### src/rtl/seq_signed_divider_if.sv
// Handshake and operand/result bundle for the sequential signed divider.
// The master drives requests and operands; the slave returns results and status.
interface seq_signed_divider_if #(
    parameter int WIDTH = 16
);
    logic             start;
    logic [WIDTH-1:0] a;
    logic [WIDTH-1:0] b;
    logic [WIDTH-1:0] q;
    logic [WIDTH-1:0] r;
    logic             busy;
    logic             done;
    logic             dz;

    modport master (
        output start, a, b,
        input  q, r, busy, done, dz
    );

    modport slave (
        input  start, a, b,
        output q, r, busy, done, dz
    );
endinterface

### src/rtl/seq_signed_divider.sv
// Iterative signed divider: restoring division on magnitudes, one quotient bit
// per clock, then sign correction. Truncates toward zero; remainder follows dividend.
module seq_signed_divider #(
    parameter int WIDTH = 16
) (
    input  logic                 clk,
    input  logic                 rst_n,
    seq_signed_divider_if.slave  bus
);
    localparam int CW = $clog2(WIDTH + 1);

    localparam logic [1:0] IDLE = 2'd0;
    localparam logic [1:0] CALC = 2'd1;
    localparam logic [1:0] FIX  = 2'd2;

    logic [1:0]       state_reg;
    logic [CW-1:0]    cnt_reg;
    logic [WIDTH:0]   rem_reg;
    logic [WIDTH-1:0] quo_reg;
    logic [WIDTH:0]   mag_b_reg;
    logic [WIDTH-1:0] a_orig_reg;
    logic             sign_q_reg;
    logic             sign_r_reg;
    logic             zero_reg;
    logic [WIDTH-1:0] q_reg;
    logic [WIDTH-1:0] r_reg;
    logic             dz_reg;
    logic             done_reg;

    logic [WIDTH-1:0] abs_a;
    logic [WIDTH:0]   b_ext;
    logic [WIDTH:0]   abs_b;
    logic [WIDTH+1:0] shifted;
    logic [WIDTH+1:0] trial;
    logic [WIDTH-1:0] q_fix;
    logic [WIDTH-1:0] r_fix;

    always_comb begin
        // W-bit negate of the most negative value wraps to itself, which reads
        // correctly as the unsigned magnitude 2^(W-1).
        abs_a   = bus.a[WIDTH-1] ? (WIDTH'(0) - bus.a) : bus.a;
        b_ext   = {bus.b[WIDTH-1], bus.b};
        abs_b   = bus.b[WIDTH-1] ? ((WIDTH+1)'(0) - b_ext) : b_ext;
        shifted = {rem_reg, quo_reg[WIDTH-1]};
        trial   = shifted - {1'b0, mag_b_reg};
        q_fix   = sign_q_reg ? (WIDTH'(0) - quo_reg) : quo_reg;
        r_fix   = sign_r_reg ? (WIDTH'(0) - rem_reg[WIDTH-1:0]) : rem_reg[WIDTH-1:0];
    end

    always_ff @(posedge clk or negedge rst_n) begin
        if (!rst_n) begin
            state_reg  <= IDLE;
            cnt_reg    <= '0;
            rem_reg    <= '0;
            quo_reg    <= '0;
            mag_b_reg  <= '0;
            a_orig_reg <= '0;
            sign_q_reg <= 1'b0;
            sign_r_reg <= 1'b0;
            zero_reg   <= 1'b0;
            q_reg      <= '0;
            r_reg      <= '0;
            dz_reg     <= 1'b0;
            done_reg   <= 1'b0;
        end else begin
            done_reg <= 1'b0;
            case (state_reg)
                IDLE: begin
                    if (bus.start) begin
                        mag_b_reg  <= abs_b;
                        a_orig_reg <= bus.a;
                        sign_q_reg <= bus.a[WIDTH-1] ^ bus.b[WIDTH-1];
                        sign_r_reg <= bus.a[WIDTH-1];
                        zero_reg   <= (bus.b == '0);
                        rem_reg    <= '0;
                        quo_reg    <= abs_a;
                        cnt_reg    <= CW'(WIDTH);
                        state_reg  <= CALC;
                    end
                end
                CALC: begin
                    // Restoring step: keep the trial difference only if it did not borrow.
                    if (!trial[WIDTH+1]) begin
                        rem_reg <= trial[WIDTH:0];
                        quo_reg <= {quo_reg[WIDTH-2:0], 1'b1};
                    end else begin
                        rem_reg <= shifted[WIDTH:0];
                        quo_reg <= {quo_reg[WIDTH-2:0], 1'b0};
                    end
                    cnt_reg <= cnt_reg - CW'(1);
                    if (cnt_reg == CW'(1)) begin
                        state_reg <= FIX;
                    end
                end
                FIX: begin
                    if (zero_reg) begin
                        q_reg  <= '1;
                        r_reg  <= a_orig_reg;
                        dz_reg <= 1'b1;
                    end else begin
                        q_reg  <= q_fix;
                        r_reg  <= r_fix;
                        dz_reg <= 1'b0;
                    end
                    done_reg  <= 1'b1;
                    state_reg <= IDLE;
                end
                default: begin
                    state_reg <= IDLE;
                end
            endcase
        end
    end

    assign bus.q    = q_reg;
    assign bus.r    = r_reg;
    assign bus.dz   = dz_reg;
    assign bus.done = done_reg;
    assign bus.busy = (state_reg != IDLE);
endmodule
### src/flat_wrapper.sv
// flat-port wrapper written by rule: the top's interface ports become plain ports
module seq_signed_divider_flat 
#(
    parameter int WIDTH = 16
)
  (clk, rst_n, bus_start, bus_a, bus_b, bus_q, bus_r, bus_busy, bus_done, bus_dz);
  seq_signed_divider_if #(.WIDTH(WIDTH)) bus_i ();
  input  logic clk;
  input  logic rst_n;
  input wire logic [$bits(bus_i.start)-1:0] bus_start;
  input wire logic [$bits(bus_i.a)-1:0] bus_a;
  input wire logic [$bits(bus_i.b)-1:0] bus_b;
  output wire logic [$bits(bus_i.q)-1:0] bus_q;
  output wire logic [$bits(bus_i.r)-1:0] bus_r;
  output wire logic [$bits(bus_i.busy)-1:0] bus_busy;
  output wire logic [$bits(bus_i.done)-1:0] bus_done;
  output wire logic [$bits(bus_i.dz)-1:0] bus_dz;
  assign bus_i.start = bus_start;
  assign bus_i.a = bus_a;
  assign bus_i.b = bus_b;
  assign bus_q = bus_i.q;
  assign bus_r = bus_i.r;
  assign bus_busy = bus_i.busy;
  assign bus_done = bus_i.done;
  assign bus_dz = bus_i.dz;
  seq_signed_divider #(.WIDTH(WIDTH)) u_core (.clk(clk), .rst_n(rst_n), .bus(bus_i));
endmodule
### config.mk
export PLATFORM = ihp-sg13g2
export DESIGN_NAME = seq_signed_divider_flat
export DESIGN_NICKNAME = d
export VERILOG_FILES = /design/src/rtl/seq_signed_divider_if.sv /design/src/rtl/seq_signed_divider.sv /design/src/flat_wrapper.sv
export SDC_FILE = /design/constraint.sdc
export NUM_CORES = 1
export LEC_CHECK = 0
export BUFFER_PORTS_ARGS = -buffer_cell sg13g2_buf_4
export CORE_ASPECT_RATIO = 1.1
export CORE_MARGIN = 20
export CORE_UTILIZATION = 64
export DETAILED_ROUTE_END_ITERATION = 12
export GPL_ROUTABILITY_DRIVEN = 0
export HOLD_SLACK_MARGIN = 0.05
export MAX_ROUTING_LAYER = Metal4
export PLACE_DENSITY = 0.91
export SETUP_SLACK_MARGIN = 0.2
export SLEW_MARGIN = 10
export SYNTH_ARGS = -nofsm -noshare
export SYNTH_HDL_FRONTEND = slang
export SYNTH_SLANG_ARGS = --single-unit
### constraint.sdc
create_clock -name clk -period 5.9 [get_ports clk]
set_clock_uncertainty 0.1 [all_clocks]
set_input_delay 0.295 -clock clk [delete_from_list [all_inputs] [get_ports clk]]
set_output_delay 0.295 -clock clk [all_outputs]
set_load 0.02 [all_outputs]
# ---- Word level (Yosys, flattened, before mapping)
# Index checks and enable logic that the tools add are counted.
dict set report classes {
  n_bitwise 1
  n_mux 19
  n_reduce_logical 7
  n_eq_ne 5
  addsub 6
}
# operator count
set op_table {}
lappend op_table {{$mux W16} 6}
lappend op_table {{$mux W17} 3}
lappend op_table {{$sub A1 B16 Y16 const A} 3}
lappend op_table {{$pmux W17 S2} 1}
lappend op_table {{$pmux W16 S2} 1}
lappend op_table {{$sub A18 B17 Y18} 1}
lappend op_table {{$sub A1 B16 Y17 const A} 1}
lappend op_table {{$logic_not A16 Y1} 1}
lappend op_table {{$pmux W5 S2} 1}
lappend op_table {{$reduce_and A2 Y1} 3}
lappend op_table {{$eq A5 B1 Y1 const B} 1}
lappend op_table {{$mux W5} 1}
lappend op_table {{$sub A5 B1 Y5 const B} 1}
lappend op_table {{$mux W2} 2}
lappend op_table {{$pmux W2 S2} 1}
lappend op_table {{$reduce_bool A2 Y1} 2}
lappend op_table {{$mux W1} 3}
lappend op_table {{$eq A2 B1 Y1 const B} 1}
lappend op_table {{$eq A2 B2 Y1 const B} 1}
lappend op_table {{$logic_not A2 Y1} 1}
lappend op_table {{$ne A2 B1 Y1 const B} 1}
lappend op_table {{$ne A2 B2 Y1 const B} 1}
lappend op_table {{$xor A1 B1 Y1} 1}
dict set report word_totals {
  word_cells 51
  output_inout_bits 35
  inputBits 35
  register_bits 110
}

# ---- Logic depth before layout (Yosys ltp)
# Gate-level depths: netlist (run 1).
dict set report logic_depth {
  word_depth 4
  depth_mapped 14
  mapped_depth_nobuf 11
}

# ---- Worst setup path after synthesis (run 1)
# Ideal clock, no wire load.
dict set report synth_path {
  kind {flip-flop to flip-flop}
  startpoint {reg u_core.rem_reg[0]}
  endpoint {reg u_core.rem_reg[14]}
  period_less_slack_ns 1.910
  required_ns 5.672
  slack_ns 3.990
  arrival_time_ns 1.681
  stages_incl_launch_ff 15
  setup_ns 0.128
  n_path_buf 3
  path_cell_list {dfrbpq_1 -> buf_16 -> nor2b_2 -> a221oi_1 -> and4_1 -> buf_8 -> o21ai_1 -> a22oi_1 -> nor2b_2 -> a22oi_1 -> xnor2_1 -> buf_8 -> nor2_2 -> xnor2_1 -> o21ai_1}
}
dict set report synth_via {
  elab_chain_cells 3
}
# element line
set synth_lines {}
lappend synth_lines {{from (decl)} seq_signed_divider.sv:18} ;# logic [WIDTH:0] rem_reg;
lappend synth_lines {{from (signal assigned)} seq_signed_divider.sv:84} ;# rem_reg <= trial[WIDTH:0];
lappend synth_lines {{from (signal assigned)} seq_signed_divider.sv:87} ;# rem_reg <= shifted[WIDTH:0];
lappend synth_lines {{$sub A18 B17 Y18} seq_signed_divider.sv:45} ;# trial = shifted - {1'b0, mag_b_reg};
lappend synth_lines {{$mux W17} seq_signed_divider.sv:83} ;# if (!trial[WIDTH+1]) begin
lappend synth_lines {{$pmux W17 S2} seq_signed_divider.sv:67} ;# case (state_reg)
# No other way between the ends.
# A chain may end at the register's enable or synchronous reset.

# ---- Worst setup path after layout (run 1)
dict set report layout_path {
  startpoint {reg u_core.rem_reg[0]}
  endpoint {reg u_core.rem_reg[12]}
}
# The elaborated chain is that of the path after synthesis.

==> results.toml, run 1 <==
[sta]
setup_viol = 0
slew_viol_final = 0
timing.fmax_ghz = 0.432
fin_crit_ns = 2.32
drv_fanout = 1
period_share_pct = 39.3
max_slew_margin_pct = 81.4
setup_tns_ns = 0
rsz0062_at_grt = "false"
setup_slack_ns = 3.58
tightest_slew_ns = 0.467
finalHoldViolCount = 0

[routing]
firstDrtPassIters = 5
wl_mm = 23.2
metal4_length_mm = 1.52
num_vias = 5817
drtIter0Drc = 474
antenna_left = 0
route.metal3.wl_mm = 9.18
drt-vias-per-instance = 6.70
metal2_length_mm = 12.5
drc_errors = 0
post_drt_wl_per_cell_microns = 26.7

[grt]
antenna_found_initial = 0
track_usage_pct = 14.1
first_global_vias = 5501
grt_max_degree = 17
grt_overflow = 0
grt_pass1_wl_mm = 36.4

[status]
violations = "fanout limit"
outcome = "complete, but fails checks"

[place]
port_buffers = 69
placed_area_sq_um = 12600
dpl.cell_count = 838
place_ws_ns = 3.63
dp_hpwl_mm = 17.7

[cells_and_area]
fillCellCount = 746
area_growth_pct = 14.2
nNetsFinal = 901
drive_gt1_share_pct = 11.6
largest_register_ffs = 17
multi_input_area_sq_um = 5660
postLayoutCellArea_sq_um = 13500
register_area_sq_um = 5290
fin_cells = 868
diodes = 0

[clock_network]
root_buffer = "buf_8"
tritoncts = "built"
cts-buffers-inserted = 17
cts_max_level = 4
clkTransAtPathRegs_ns = 0.03
cts_setup_buffers = 0
clock_sinks = 108
cts.path.max_buffers = 2
clk_latency_ns = 0.31

[synth]
synth_fp_nets = 805
postSynthCellCount = 770
yosysMostFrequentCell = "o21ai_1"
synth_warnings = 1
synth_seq_cells = 108
synth_cell_types = 35
yosys.area.top_type = "dfrbpq_1"
yosys.area.top_type_share_pct = 44.6
synth_area_sq_um = 11900
synth_top_cells_by_area = "dfrbpq_1, o21ai_1, xnor2_1, nand2_1, xor2_1"
synth_ff_type = "dfrbpq_1"
syn_area_per_cell_sq_um = 15.4
ys_seq_area_share_pct = 44.6
synthTopCellsByCount = "o21ai_1, dfrbpq_1, nand2_1"

[worst_setup_path]
crit_arrival_ns = 2.38
path_class = "flop to flop"
critPathRequiredTime_ns = 5.97
crit_slowest_cell = "dfrbpq_1"
reg2reg_slack_ns = 3.58
critPathMaxFanout = 8
endpoint_kind = "flop"
critPathMaxStageDelay_ns = 0.27
reg2reg_depth = 12
path_cells = "nor2b_2 -> a221oi_1 -> and4_1 -> o21ai_1 -> a22oi_1 -> nor2b_2 -> a22oi_1 -> xnor2_1 -> buf_1 -> nor4_1 -> xnor2_1 -> o21ai_1"
cp-start-kind = "flop"
r2r-end = "u_core.rem_reg[12]"
r2r_start = "u_core.rem_reg[0]"

[min_path]
whs_path_depth = 3
hold_end = "u_core.mag_b_reg[0]"
hold_class = "input pin to flop"
min_from = "bus_b[0]"

[die]
core_area_sq_um = 18100
start_util_pct = 65.4
io_pins = 70
nWellTaps = 0
die_x_microns = 170
rows = 37
die_y_microns = 183
dieArea_sq_um = 31000

[power]
powerDensity_nw_per_um2 = 276
vdd_drop_max_mv = 2.71
power_leakage_uw = 0.398

[run]
drv_cap = 0
## worst max path at each step
stage	from	endpoint	slack, ns	cells past startpoint
final	u_core.rem_reg[0]	u_core.rem_reg[12]	3.58	12
after global routing	u_core.rem_reg[0]	u_core.rem_reg[15]	3.38	12
after CTS	u_core.rem_reg[0]	u_core.rem_reg[12]	3.59	12
after detailed placement	u_core.rem_reg[0]	u_core.rem_reg[12]	3.63	12
after global placement	u_core.rem_reg[4]	u_core.rem_reg[12]	3.75	12
after floorplan	u_core.rem_reg[0]	u_core.rem_reg[14]	3.99	14
## critical path: cells and delay by family (launching register included)
| family | cells | cell delay (ns) |
|---|---|---|
| simple gates | 4 | 0.65 |
| flops | 1 | 0.27 |
| compound gates | 5 | 0.60 |
| xor+xnor | 2 | 0.31 |
| buf+inv | 1 | 0.25 |
## cells in the final DEF (no fill, tap or decap), drive strengths merged
| master | Yosys | layout |
|---|---|---|
| nor4 | 8 | 8 |
| nor3 | 16 | 16 |
| xnor2 | 58 | 58 |
| nand2b | 33 | 33 |
| nor2b | 40 | 40 |
| and4 | 2 | 2 |
| xor2 | 29 | 29 |
| nand2 | 98 | 98 |
| o21ai | 114 | 114 |
| nand3b | 5 | 5 |
| and2 | 5 | 5 |
| nand3 | 8 | 8 |
| or4 | 2 | 2 |
| a21oi | 34 | 34 |
| dfrbpq | 108 | 108 |
| mux2 | 16 | 16 |
| a21o | 4 | 4 |
| nand4 | 2 | 2 |
| a221oi | 5 | 5 |
| buf | 61 | 147 |
| or3 | 3 | 3 |
| inv | 41 | 45 |
| dlygate4sd3 | 0 | 9 |
| nor2 | 41 | 41 |
| or2 | 6 | 6 |
| and3 | 2 | 2 |
| a22oi | 28 | 28 |
## stage by stage
step | utilization, % | hold slack (ns) | power, uW
final | 74.7 | 0.101 | 3740
after global routing | 74.7 | 0.0508 | 3930
after CTS | 73.9 | 0.0807 | 3730
after detailed placement | 69.6 | 0.182 | 3080
after global placement | 69.6 | 0.175 | 3010
after floorplan | - | 0.177 | 2780
## power breakdown
group          switching [uW]  internal (uW)  total [uW]
clock                     210            408         618
combinational             776            670        1450
sequential                222           1450        1670
## what timing repair did
item	in CTS	in global routing
resized for setup	0	0
setup endpoints to repair	0	0
hold endpoints to repair	0	10
hold buffers	0	9
## routing by layer
metal | track usage (%) | vias up | part of all wire (%)
Metal1 | - | 2836 | -
Metal2 | 28.0 | 2693 | 54
Metal3 | 13.9 | 288 | 40
Metal4 | 0.294 | 0 | 6.6
Metal5 | - | - | 0
## final cells by class
| type | instances | area share [%] |
|---|---|---|
| Clock inverter | 4 | 0.161 |
| Clock buffer | 17 | 5.54 |
| Multi-Input combinational cell | 559 | 41.8 |
| Sequential cell | 108 | 39.1 |
| Inverter | 41 | 1.65 |
| Timing Repair Buffer | 139 | 11.8 |
## logic make-up (layout without fill, tap and decap cells)
| kind of cell | count (synthesis) | after routing | synth area share (%) |
|---|---|---|---|
| AOI/OAI and AO/OA | 185 | 185 | 14.9 |
| xor gates and xnor gates | 87 | 87 | 10.7 |
| buffers and inverters | 103 | 201 | 7.64 |
| DFF | 108 | 108 | 44.6 |
| muxes | 16 | 16 | 2.45 |
| and+or+nand+nor | 271 | 271 | 19.7 |
No activity file was read; power rests on OpenSTA's default activity.
==> run 2: changes to the inputs <==
--- a/config.mk
+++ b/config.mk
@@ -5,15 +5,16 @@
 export SDC_FILE = /design/constraint.sdc
 export NUM_CORES = 1
 export LEC_CHECK = 0
+export ABC_AREA = 1
 export BUFFER_PORTS_ARGS = -buffer_cell sg13g2_buf_4
 export CORE_ASPECT_RATIO = 1.1
 export CORE_MARGIN = 20
-export CORE_UTILIZATION = 64
+export CORE_UTILIZATION = 59
 export DETAILED_ROUTE_END_ITERATION = 12
 export GPL_ROUTABILITY_DRIVEN = 0
 export HOLD_SLACK_MARGIN = 0.05
 export MAX_ROUTING_LAYER = Metal4
-export PLACE_DENSITY = 0.91
+export PLACE_DENSITY = 0.85
 export SETUP_SLACK_MARGIN = 0.2
 export SLEW_MARGIN = 10
 export SYNTH_ARGS = -nofsm -noshare
==> constraint.sdc (replaced) <==
create_clock -name clk -period 2.4 [get_ports clk]
set_clock_uncertainty 0.1 [all_clocks]
set_input_delay 0.12 -clock clk [delete_from_list [all_inputs] [get_ports clk]]
set_output_delay 0.12 -clock clk [all_outputs]
set_load 0.02 [all_outputs]
==> run 2 against run 1 <==
  * The flow finishes with violations (fanout limit, setup timing)
  * Setup slack got worse by 3.6 ns
  * Critical endpoint is now u_core.rem_reg[10]
  * Global-route usage is 0.087 points lower
  * Final cell count grew 14%
  * Highest routed layer unchanged
  * Largest cell class is now registers
==> results.toml, run 2 <==
[grt]
grt-busiest-layer = "Metal2"
antenna_found_initial = 0
grt_pass1_wl_mm = 37.4
grt_max_degree = 17
metal2_usage_pct = 27.4
track_usage_pct = 14.0
first_global_vias = 5743
grt_overflow = 0
use_metal3_pct = 14.0
use_metal4_pct = 0.655

[die]
rows = 37
core_area_sq_um = 18500
io_pins = 70
die_x_microns = 172
nWellTaps = 0
start_util_pct = 61.5
die_y_microns = 186
dieArea_sq_um = 32000

[worst_setup_path]
reg2reg_depth = 24
r2r-end = "u_core.rem_reg[10]"
endpoint_kind = "flop"
path_class = "flop to flop"
critPathRequiredTime_ns = 2.47
cp-start-kind = "flop"
crit_arrival_ns = 2.47
r2r_start = "u_core.mag_b_reg[0]"
critPathMaxFanout = 8
reg2reg_slack_ns = -0.004

[sta]
timing.fmax_ghz = 0.416
finalHoldViolCount = 0
setup_slack_ns = -0.00433
period_share_pct = 100
fin_crit_ns = 2.40
slew_viol_final = 0
rsz0062_at_grt = "true"
max_slew_margin_pct = 83.6
tightest_slew_ns = 0.411
setup_viol = 1
drv_fanout = 1

[run]
drv_cap = 0

[cells_and_area]
mostFrequentLayoutCells = "inv_1, dfrbpq_1, nand2_1, o21ai_1, buf_1"
fin_util_pct = 76.8
fillCellCount = 725
largest_register_ffs = 17
diodes = 0
mostFrequentLayoutCell = "inv_1"
nNetsFinal = 1023
area_growth_pct = 24.8
postLayoutCellArea_sq_um = 14200
drive_gt1_share_pct = 14.4

[synth]
postSynthCellCount = 808
synth_cell_types = 30
synth_fp_nets = 843
synthMuxAreaShare_pct = 0.958
synth-xor-area-share_pct = 6.13
yosys.area.top_type_share_pct = 46.6
synth_warnings = 1
ys_seq_area_share_pct = 46.6
synth_area_sq_um = 11400
synthTopCellsByCount = "dfrbpq_1, inv_1, nand2_1"
synth_compound_area_share_pct = 16.7
yosysMostFrequentCell = "dfrbpq_1"
synth_top_cells_by_area = "dfrbpq_1, o21ai_1, nand2_1, nor2_1, a21oi_1"
synth_seq_cells = 108
synth_ff_type = "dfrbpq_1"
yosys.area.top_type = "dfrbpq_1"
yosys.area_share.simple_pct = 21.1
synth_comb_area_leader = "simple AND/OR/NAND/NOR gates"
syn_area_per_cell_sq_um = 14.1

[routing]
num_vias = 6241
drt-vias-per-instance = 6.30
wl_mm = 24.8
drtIter0Drc = 474
antenna_left = 0
drc_errors = 0
post_drt_wl_per_cell_microns = 25.1
route.metal3.wl_mm = 9.66
metal4_length_mm = 2.17
firstDrtPassIters = 5
metal2_length_mm = 13.0

[clock_network]
clock_sinks = 108
clkTransAtPathRegs_ns = 0.03
tritoncts = "built"
cts-buffers-inserted = 17
root_buffer = "buf_8"
cts.path.max_buffers = 2
clk_latency_ns = 0.30
cts_max_level = 4

[min_path]
whs_path_depth = 5
min_from = "bus_start"
hold_class = "input pin to flop"
hold_end = "u_core.quo_reg[2]"

[status]
violations = "fanout limit, setup timing"
outcome = "complete, but fails checks"

[place]
dp_hpwl_mm = 17.2
place_ws_ns = 0.0212
placed_area_sq_um = 12400
port_buffers = 69

[power]
power_leakage_uw = 0.393
vdd_drop_max_mv = 11.4
powerDensity_nw_per_um2 = 628
==> run 2: kinds of logic (layout without fill, tap and decap cells) <==
group | Yosys count | count (layout)
xor gates and xnor gates | 48 | 48
muxes | 6 | 6
AOI/OAI and AO/OA | 199 | 199
buffers and inverters | 149 | 331
and+or+nand+nor | 298 | 298
DFF | 108 | 108
==> run 2: layer usage <==
layer / up-vias / part of all wire, %
Metal1: 3062 / -
Metal2: 2835 / 52
Metal3: 344 / 39
Metal4: 0 / 8.7
Metal5: - / 0
==> run 2: critical path, stage by stage (launching register included) <==
cell and delay (ns):
dfrbpq_2 0.20, inv_4 0.03, nor2_2 0.04, o21ai_1 0.16, nand2_2 0.09, nand2_2 0.05
nand2_2 0.06, nand3_1 0.06, nand3_1 0.13, nand2_2 0.06, nand3_1 0.12, nand2_2 0.05
nand3_1 0.11, nand2_2 0.05, nand3_1 0.09, nand2_2 0.06, nand2_2 0.05, nand2_2 0.05
nand2_2 0.07, nand3_1 0.10, nand2_2 0.09, nor2_2 0.14, buf_8 0.12, nand3_1 0.12
nand3_1 0.06
==> run 2: power breakdown <==
| part | internal (uW) | switching (uW) | total, uW |
|---|---|---|---|
| Combinational | 1490 | 1910 | 3400 |
| Sequential | 3550 | 453 | 4000 |
| Clock | 1000 | 510 | 1510 |
==> run 2: metrics by stage <==
| step | total power, uW | hold slack (ns) | setup TNS, ns | std cells |
|---|---|---|---|---|
| 3_3_place_gp | 6700 | 0.182 | 0 | 898 |
| 3_5_place_dp | 6850 | 0.186 | 0 | 898 |
| 6_report | 8910 | 0.133 | -0.00433 | 990 |
| 4_1_cts | 8490 | 0.0991 | 0 | 960 |
| 5_1_grt | 9360 | 0.144 | -2.50 | 990 |
| 2_1_floorplan | 6050 | 0.117 | 0 | 808 |
==> run 2: repair_timing <==
action                                  4_1_cts  5_1_grt
endpoints found under the hold margin        50        0
pin swaps                                     4       19
hold buffers                                 33        0
resized for setup                             7       32
setup buffers                                 8       30
endpoints found under the setup margin       19       28
==> run 2: final cells by class <==
| cell class | instances | area [sq um] | share of cell area [%] |
|---|---|---|---|
| Sequential cell | 108 | 5300 | 37.4 |
| Multi-Input combinational cell | 551 | 5200 | 36.6 |
| Timing Repair Buffer | 201 | 2310 | 16.3 |
| Clock buffer | 17 | 749 | 5.28 |
| Inverter | 109 | 604 | 4.26 |
| Clock inverter | 4 | 21.8 | 0.153 |
==> run 2: how the worst max path moves through the flow <==
| stage | endpoint | cells past startpoint | start |
|---|---|---|---|
| 6_report | u_core.rem_reg[10] | 24 | u_core.mag_b_reg[0] |
| 5_1_grt | u_core.rem_reg[10] | 24 | u_core.mag_b_reg[0] |
| 4_1_cts | u_core.rem_reg[8] | 24 | u_core.mag_b_reg[0] |
| 3_5_place_dp | u_core.rem_reg[8] | 23 | u_core.quo_reg[15] |
| 3_3_place_gp | u_core.rem_reg[7] | 23 | u_core.quo_reg[15] |
| 2_1_floorplan | u_core.rem_reg[9] | 24 | u_core.rem_reg[0] |
==> run 3: changes to the inputs <==
--- a/config.mk
+++ b/config.mk
@@ -10,6 +10,7 @@
 export CORE_ASPECT_RATIO = 1.1
 export CORE_MARGIN = 20
 export CORE_UTILIZATION = 59
+export CTS_BUF_LIST = sg13g2_buf_4 sg13g2_buf_8 sg13g2_buf_16
 export DETAILED_ROUTE_END_ITERATION = 12
 export GPL_ROUTABILITY_DRIVEN = 0
 export HOLD_SLACK_MARGIN = 0.05
==> constraint.sdc (replaced) <==
create_clock -name clk -period 2.4 [get_ports clk]
set_clock_uncertainty 0.1 [all_clocks]
set_input_delay 0.36 -clock clk [delete_from_list [all_inputs] [get_ports clk]]
set_output_delay 0.36 -clock clk [all_outputs]
set_load 0.02 [all_outputs]
==> run 3 against run 2 <==
  * Critical path depth is the same
  * Highest routed layer unchanged
  * The flow finishes with violations (fanout limit)
  * Maximum frequency grew 6.0%
  * Final area shrank 3.6%
  * Sequential power is essentially flat
  * Register-to-register slack gained 0.14 ns
  * Clock power is essentially flat
==> results.toml, run 3 (synthesis gave the netlist of run 2 again) <==
[status]
outcome = "complete, but fails checks"
violations = "fanout limit"

[grt]
grt_max_degree = 17
grt_pass1_wl_mm = 36.8
antenna_found_initial = 0
track_usage_pct = 13.7
first_global_vias = 5800
grt_overflow = 0

[cells_and_area]
drive_gt1_share_pct = 15.0
area_growth_pct = 20.4
nNetsFinal = 991
multi_input_area_sq_um = 5190
mostFrequentLayoutCell = "inv_1"
largest_register_ffs = 17
diodes = 0
fillCellCount = 754
postLayoutCellArea_sq_um = 13700
mostFrequentLayoutCells = "inv_1, dfrbpq_1, nor2_1, o21ai_1, buf_1"
register_area_sq_um = 5300

[clock_network]
clock_sinks = 108
root_buffer = "buf_8"
tritoncts = "built"
clk_latency_ns = 0.29
ctsHoldBuffers = 0
cts.path.max_buffers = 2
cts_max_level = 4
cts-buffers-inserted = 17
clkTransAtPathRegs_ns = 0.03

[die]
dieArea_sq_um = 32000
io_pins = 70
die_y_microns = 186
nWellTaps = 0
rows = 37
die_x_microns = 172
start_util_pct = 61.5
core_area_sq_um = 18500

[routing]
metal4_length_mm = 1.61
post_drt_wl_per_cell_microns = 24.6
drc_errors = 0
drtIter0Drc = 402
wl_mm = 23.6
firstDrtPassIters = 5
route.metal3.wl_mm = 9.79
drt-vias-per-instance = 6.32
antenna_left = 0
metal2_length_mm = 12.2
num_vias = 6052

[sta]
period_share_pct = 94.5
timing.fmax_ghz = 0.441
drv_fanout = 1
slew_viol_final = 0
max_slew_margin_pct = 85.7
fin_crit_ns = 2.27
finalHoldViolCount = 0
setup_slack_ns = 0.131
rsz0062_at_grt = "true"
tightest_slew_ns = 0.360
setup_viol = 0

[power]
seq_power_share_pct = 45.0
power_leakage_uw = 0.412
powerDensity_nw_per_um2 = 648
power.total_uw = 8870
p_switching_uw = 2820
comb_power_share_pct = 38.0
p_int_uw = 6050
clkPwrFrac_pct = 17.0
switching_share_pct = 31.8
vdd_drop_max_mv = 7.20

[worst_setup_path]
crit_arrival_ns = 2.34
cp-start-kind = "flop"
endpoint_kind = "flop"
critPathRequiredTime_ns = 2.47
critPathMaxFanout = 8
path_class = "flop to flop"

[place]
placed_area_sq_um = 12400
port_buffers = 69
place_ws_ns = 0.0372
dp_hpwl_mm = 17.7

[run]
drv_cap = 0

[min_path]
hold_class = "input pin to flop"
## run 3: changes by cell type in the layout (fill, tap and decap cells not counted), moves of 3 or more
cell	delta
buf_8	+3
nor2_2	-4
nor2_1	+4
dlygate4sd3_1	-33
nand2_1	-5
nand2_2	+5
## run 3: final timing paths
kind	startpoint	end	slack (ns)	cells after the start
max in group asynchronous	rst_n	u_core.bus.r[6]	1.49	3
max reg2reg	u_core.mag_b_reg[0]	u_core.rem_reg[8]	0.13	24
min in group asynchronous	rst_n	u_core.a_orig_reg[4]	0.19	1
min reg2reg	u_core.bus.r[11]	u_core.bus.r[11]	0.19	2
min	bus_a[12]	u_core.a_orig_reg[12]	0.16	3
max	u_core.mag_b_reg[0]	u_core.rem_reg[8]	0.13	24
## run 3: through the flow
stage | util [%] | TNS (ns) | hold slack, ns | cells
6_report | 74.1 | 0 | 0.159 | 958
5_1_grt | 74.1 | -0.127 | 0.141 | 958
4_1_cts | 72.2 | 0 | 0.136 | 927
3_5_place_dp | 67.4 | 0 | 0.187 | 898
3_3_place_gp | 67.4 | 0 | 0.180 | 898
2_1_floorplan | - | 0 | 0.170 | 808
## run 3: worst max-delay path, stage by stage, from the launching register on
cell and delay (ns):
dfrbpq_2 0.19, inv_4 0.03, nor2_2 0.04, o21ai_1 0.15, nand2_2 0.10, nand2_2 0.05
nand2_2 0.07, nand3_1 0.06, nand3_1 0.12, nand2_2 0.07, nand3_1 0.11, nand2_2 0.06
nand3_1 0.10, nand2_2 0.05, nand3_1 0.08, nand2_2 0.06, nand2_2 0.06, nand2_2 0.04
nand2_2 0.07, nand3_1 0.07, buf_2 0.10, a21oi_2 0.11, buf_8 0.12, nand2_1 0.04
nand3_1 0.09
## run 3: timing repair
| action | 4_1_cts | 5_1_grt |
|---|---|---|
| setup buffers | 8 | 31 |
| endpoints found under the setup margin | 18 | 23 |
| pin swaps | 4 | 21 |
| gates resized for setup | 9 | 29 |
| endpoints found under the hold margin | 0 | 0 |
| cloned | 0 | 0 |
## run 3: power groups by stage
| stage | logic (uW) | registers, uW | clock network (uW) |
|---|---|---|---|
| 2_1_floorplan | 2170 | 3880 | 0 |
| 3_3_place_gp | 2740 | 3940 | 0 |
| 3_5_place_dp | 2870 | 3990 | 0 |
| 4_1_cts | 3020 | 3970 | 1530 |
| 5_1_grt | 3720 | 4060 | 1590 |
| 6_report | 3370 | 3990 | 1510 |
## run 3: layout make-up
type	instances	share of cell area, %
clock inverter	4	0.159
inverter	109	4.42
multi-input combinational	551	37.9
timing repair buffer	169	13.3
clock buffer	17	5.48
sequential	108	38.7
## run 3: layer usage
layer | global-route usage (%) | part of all wire (%)
Metal5 | - | 0
Metal4 | 0.583 | 6.8
Metal2 | 25.7 | 52
Metal3 | 14.5 | 41
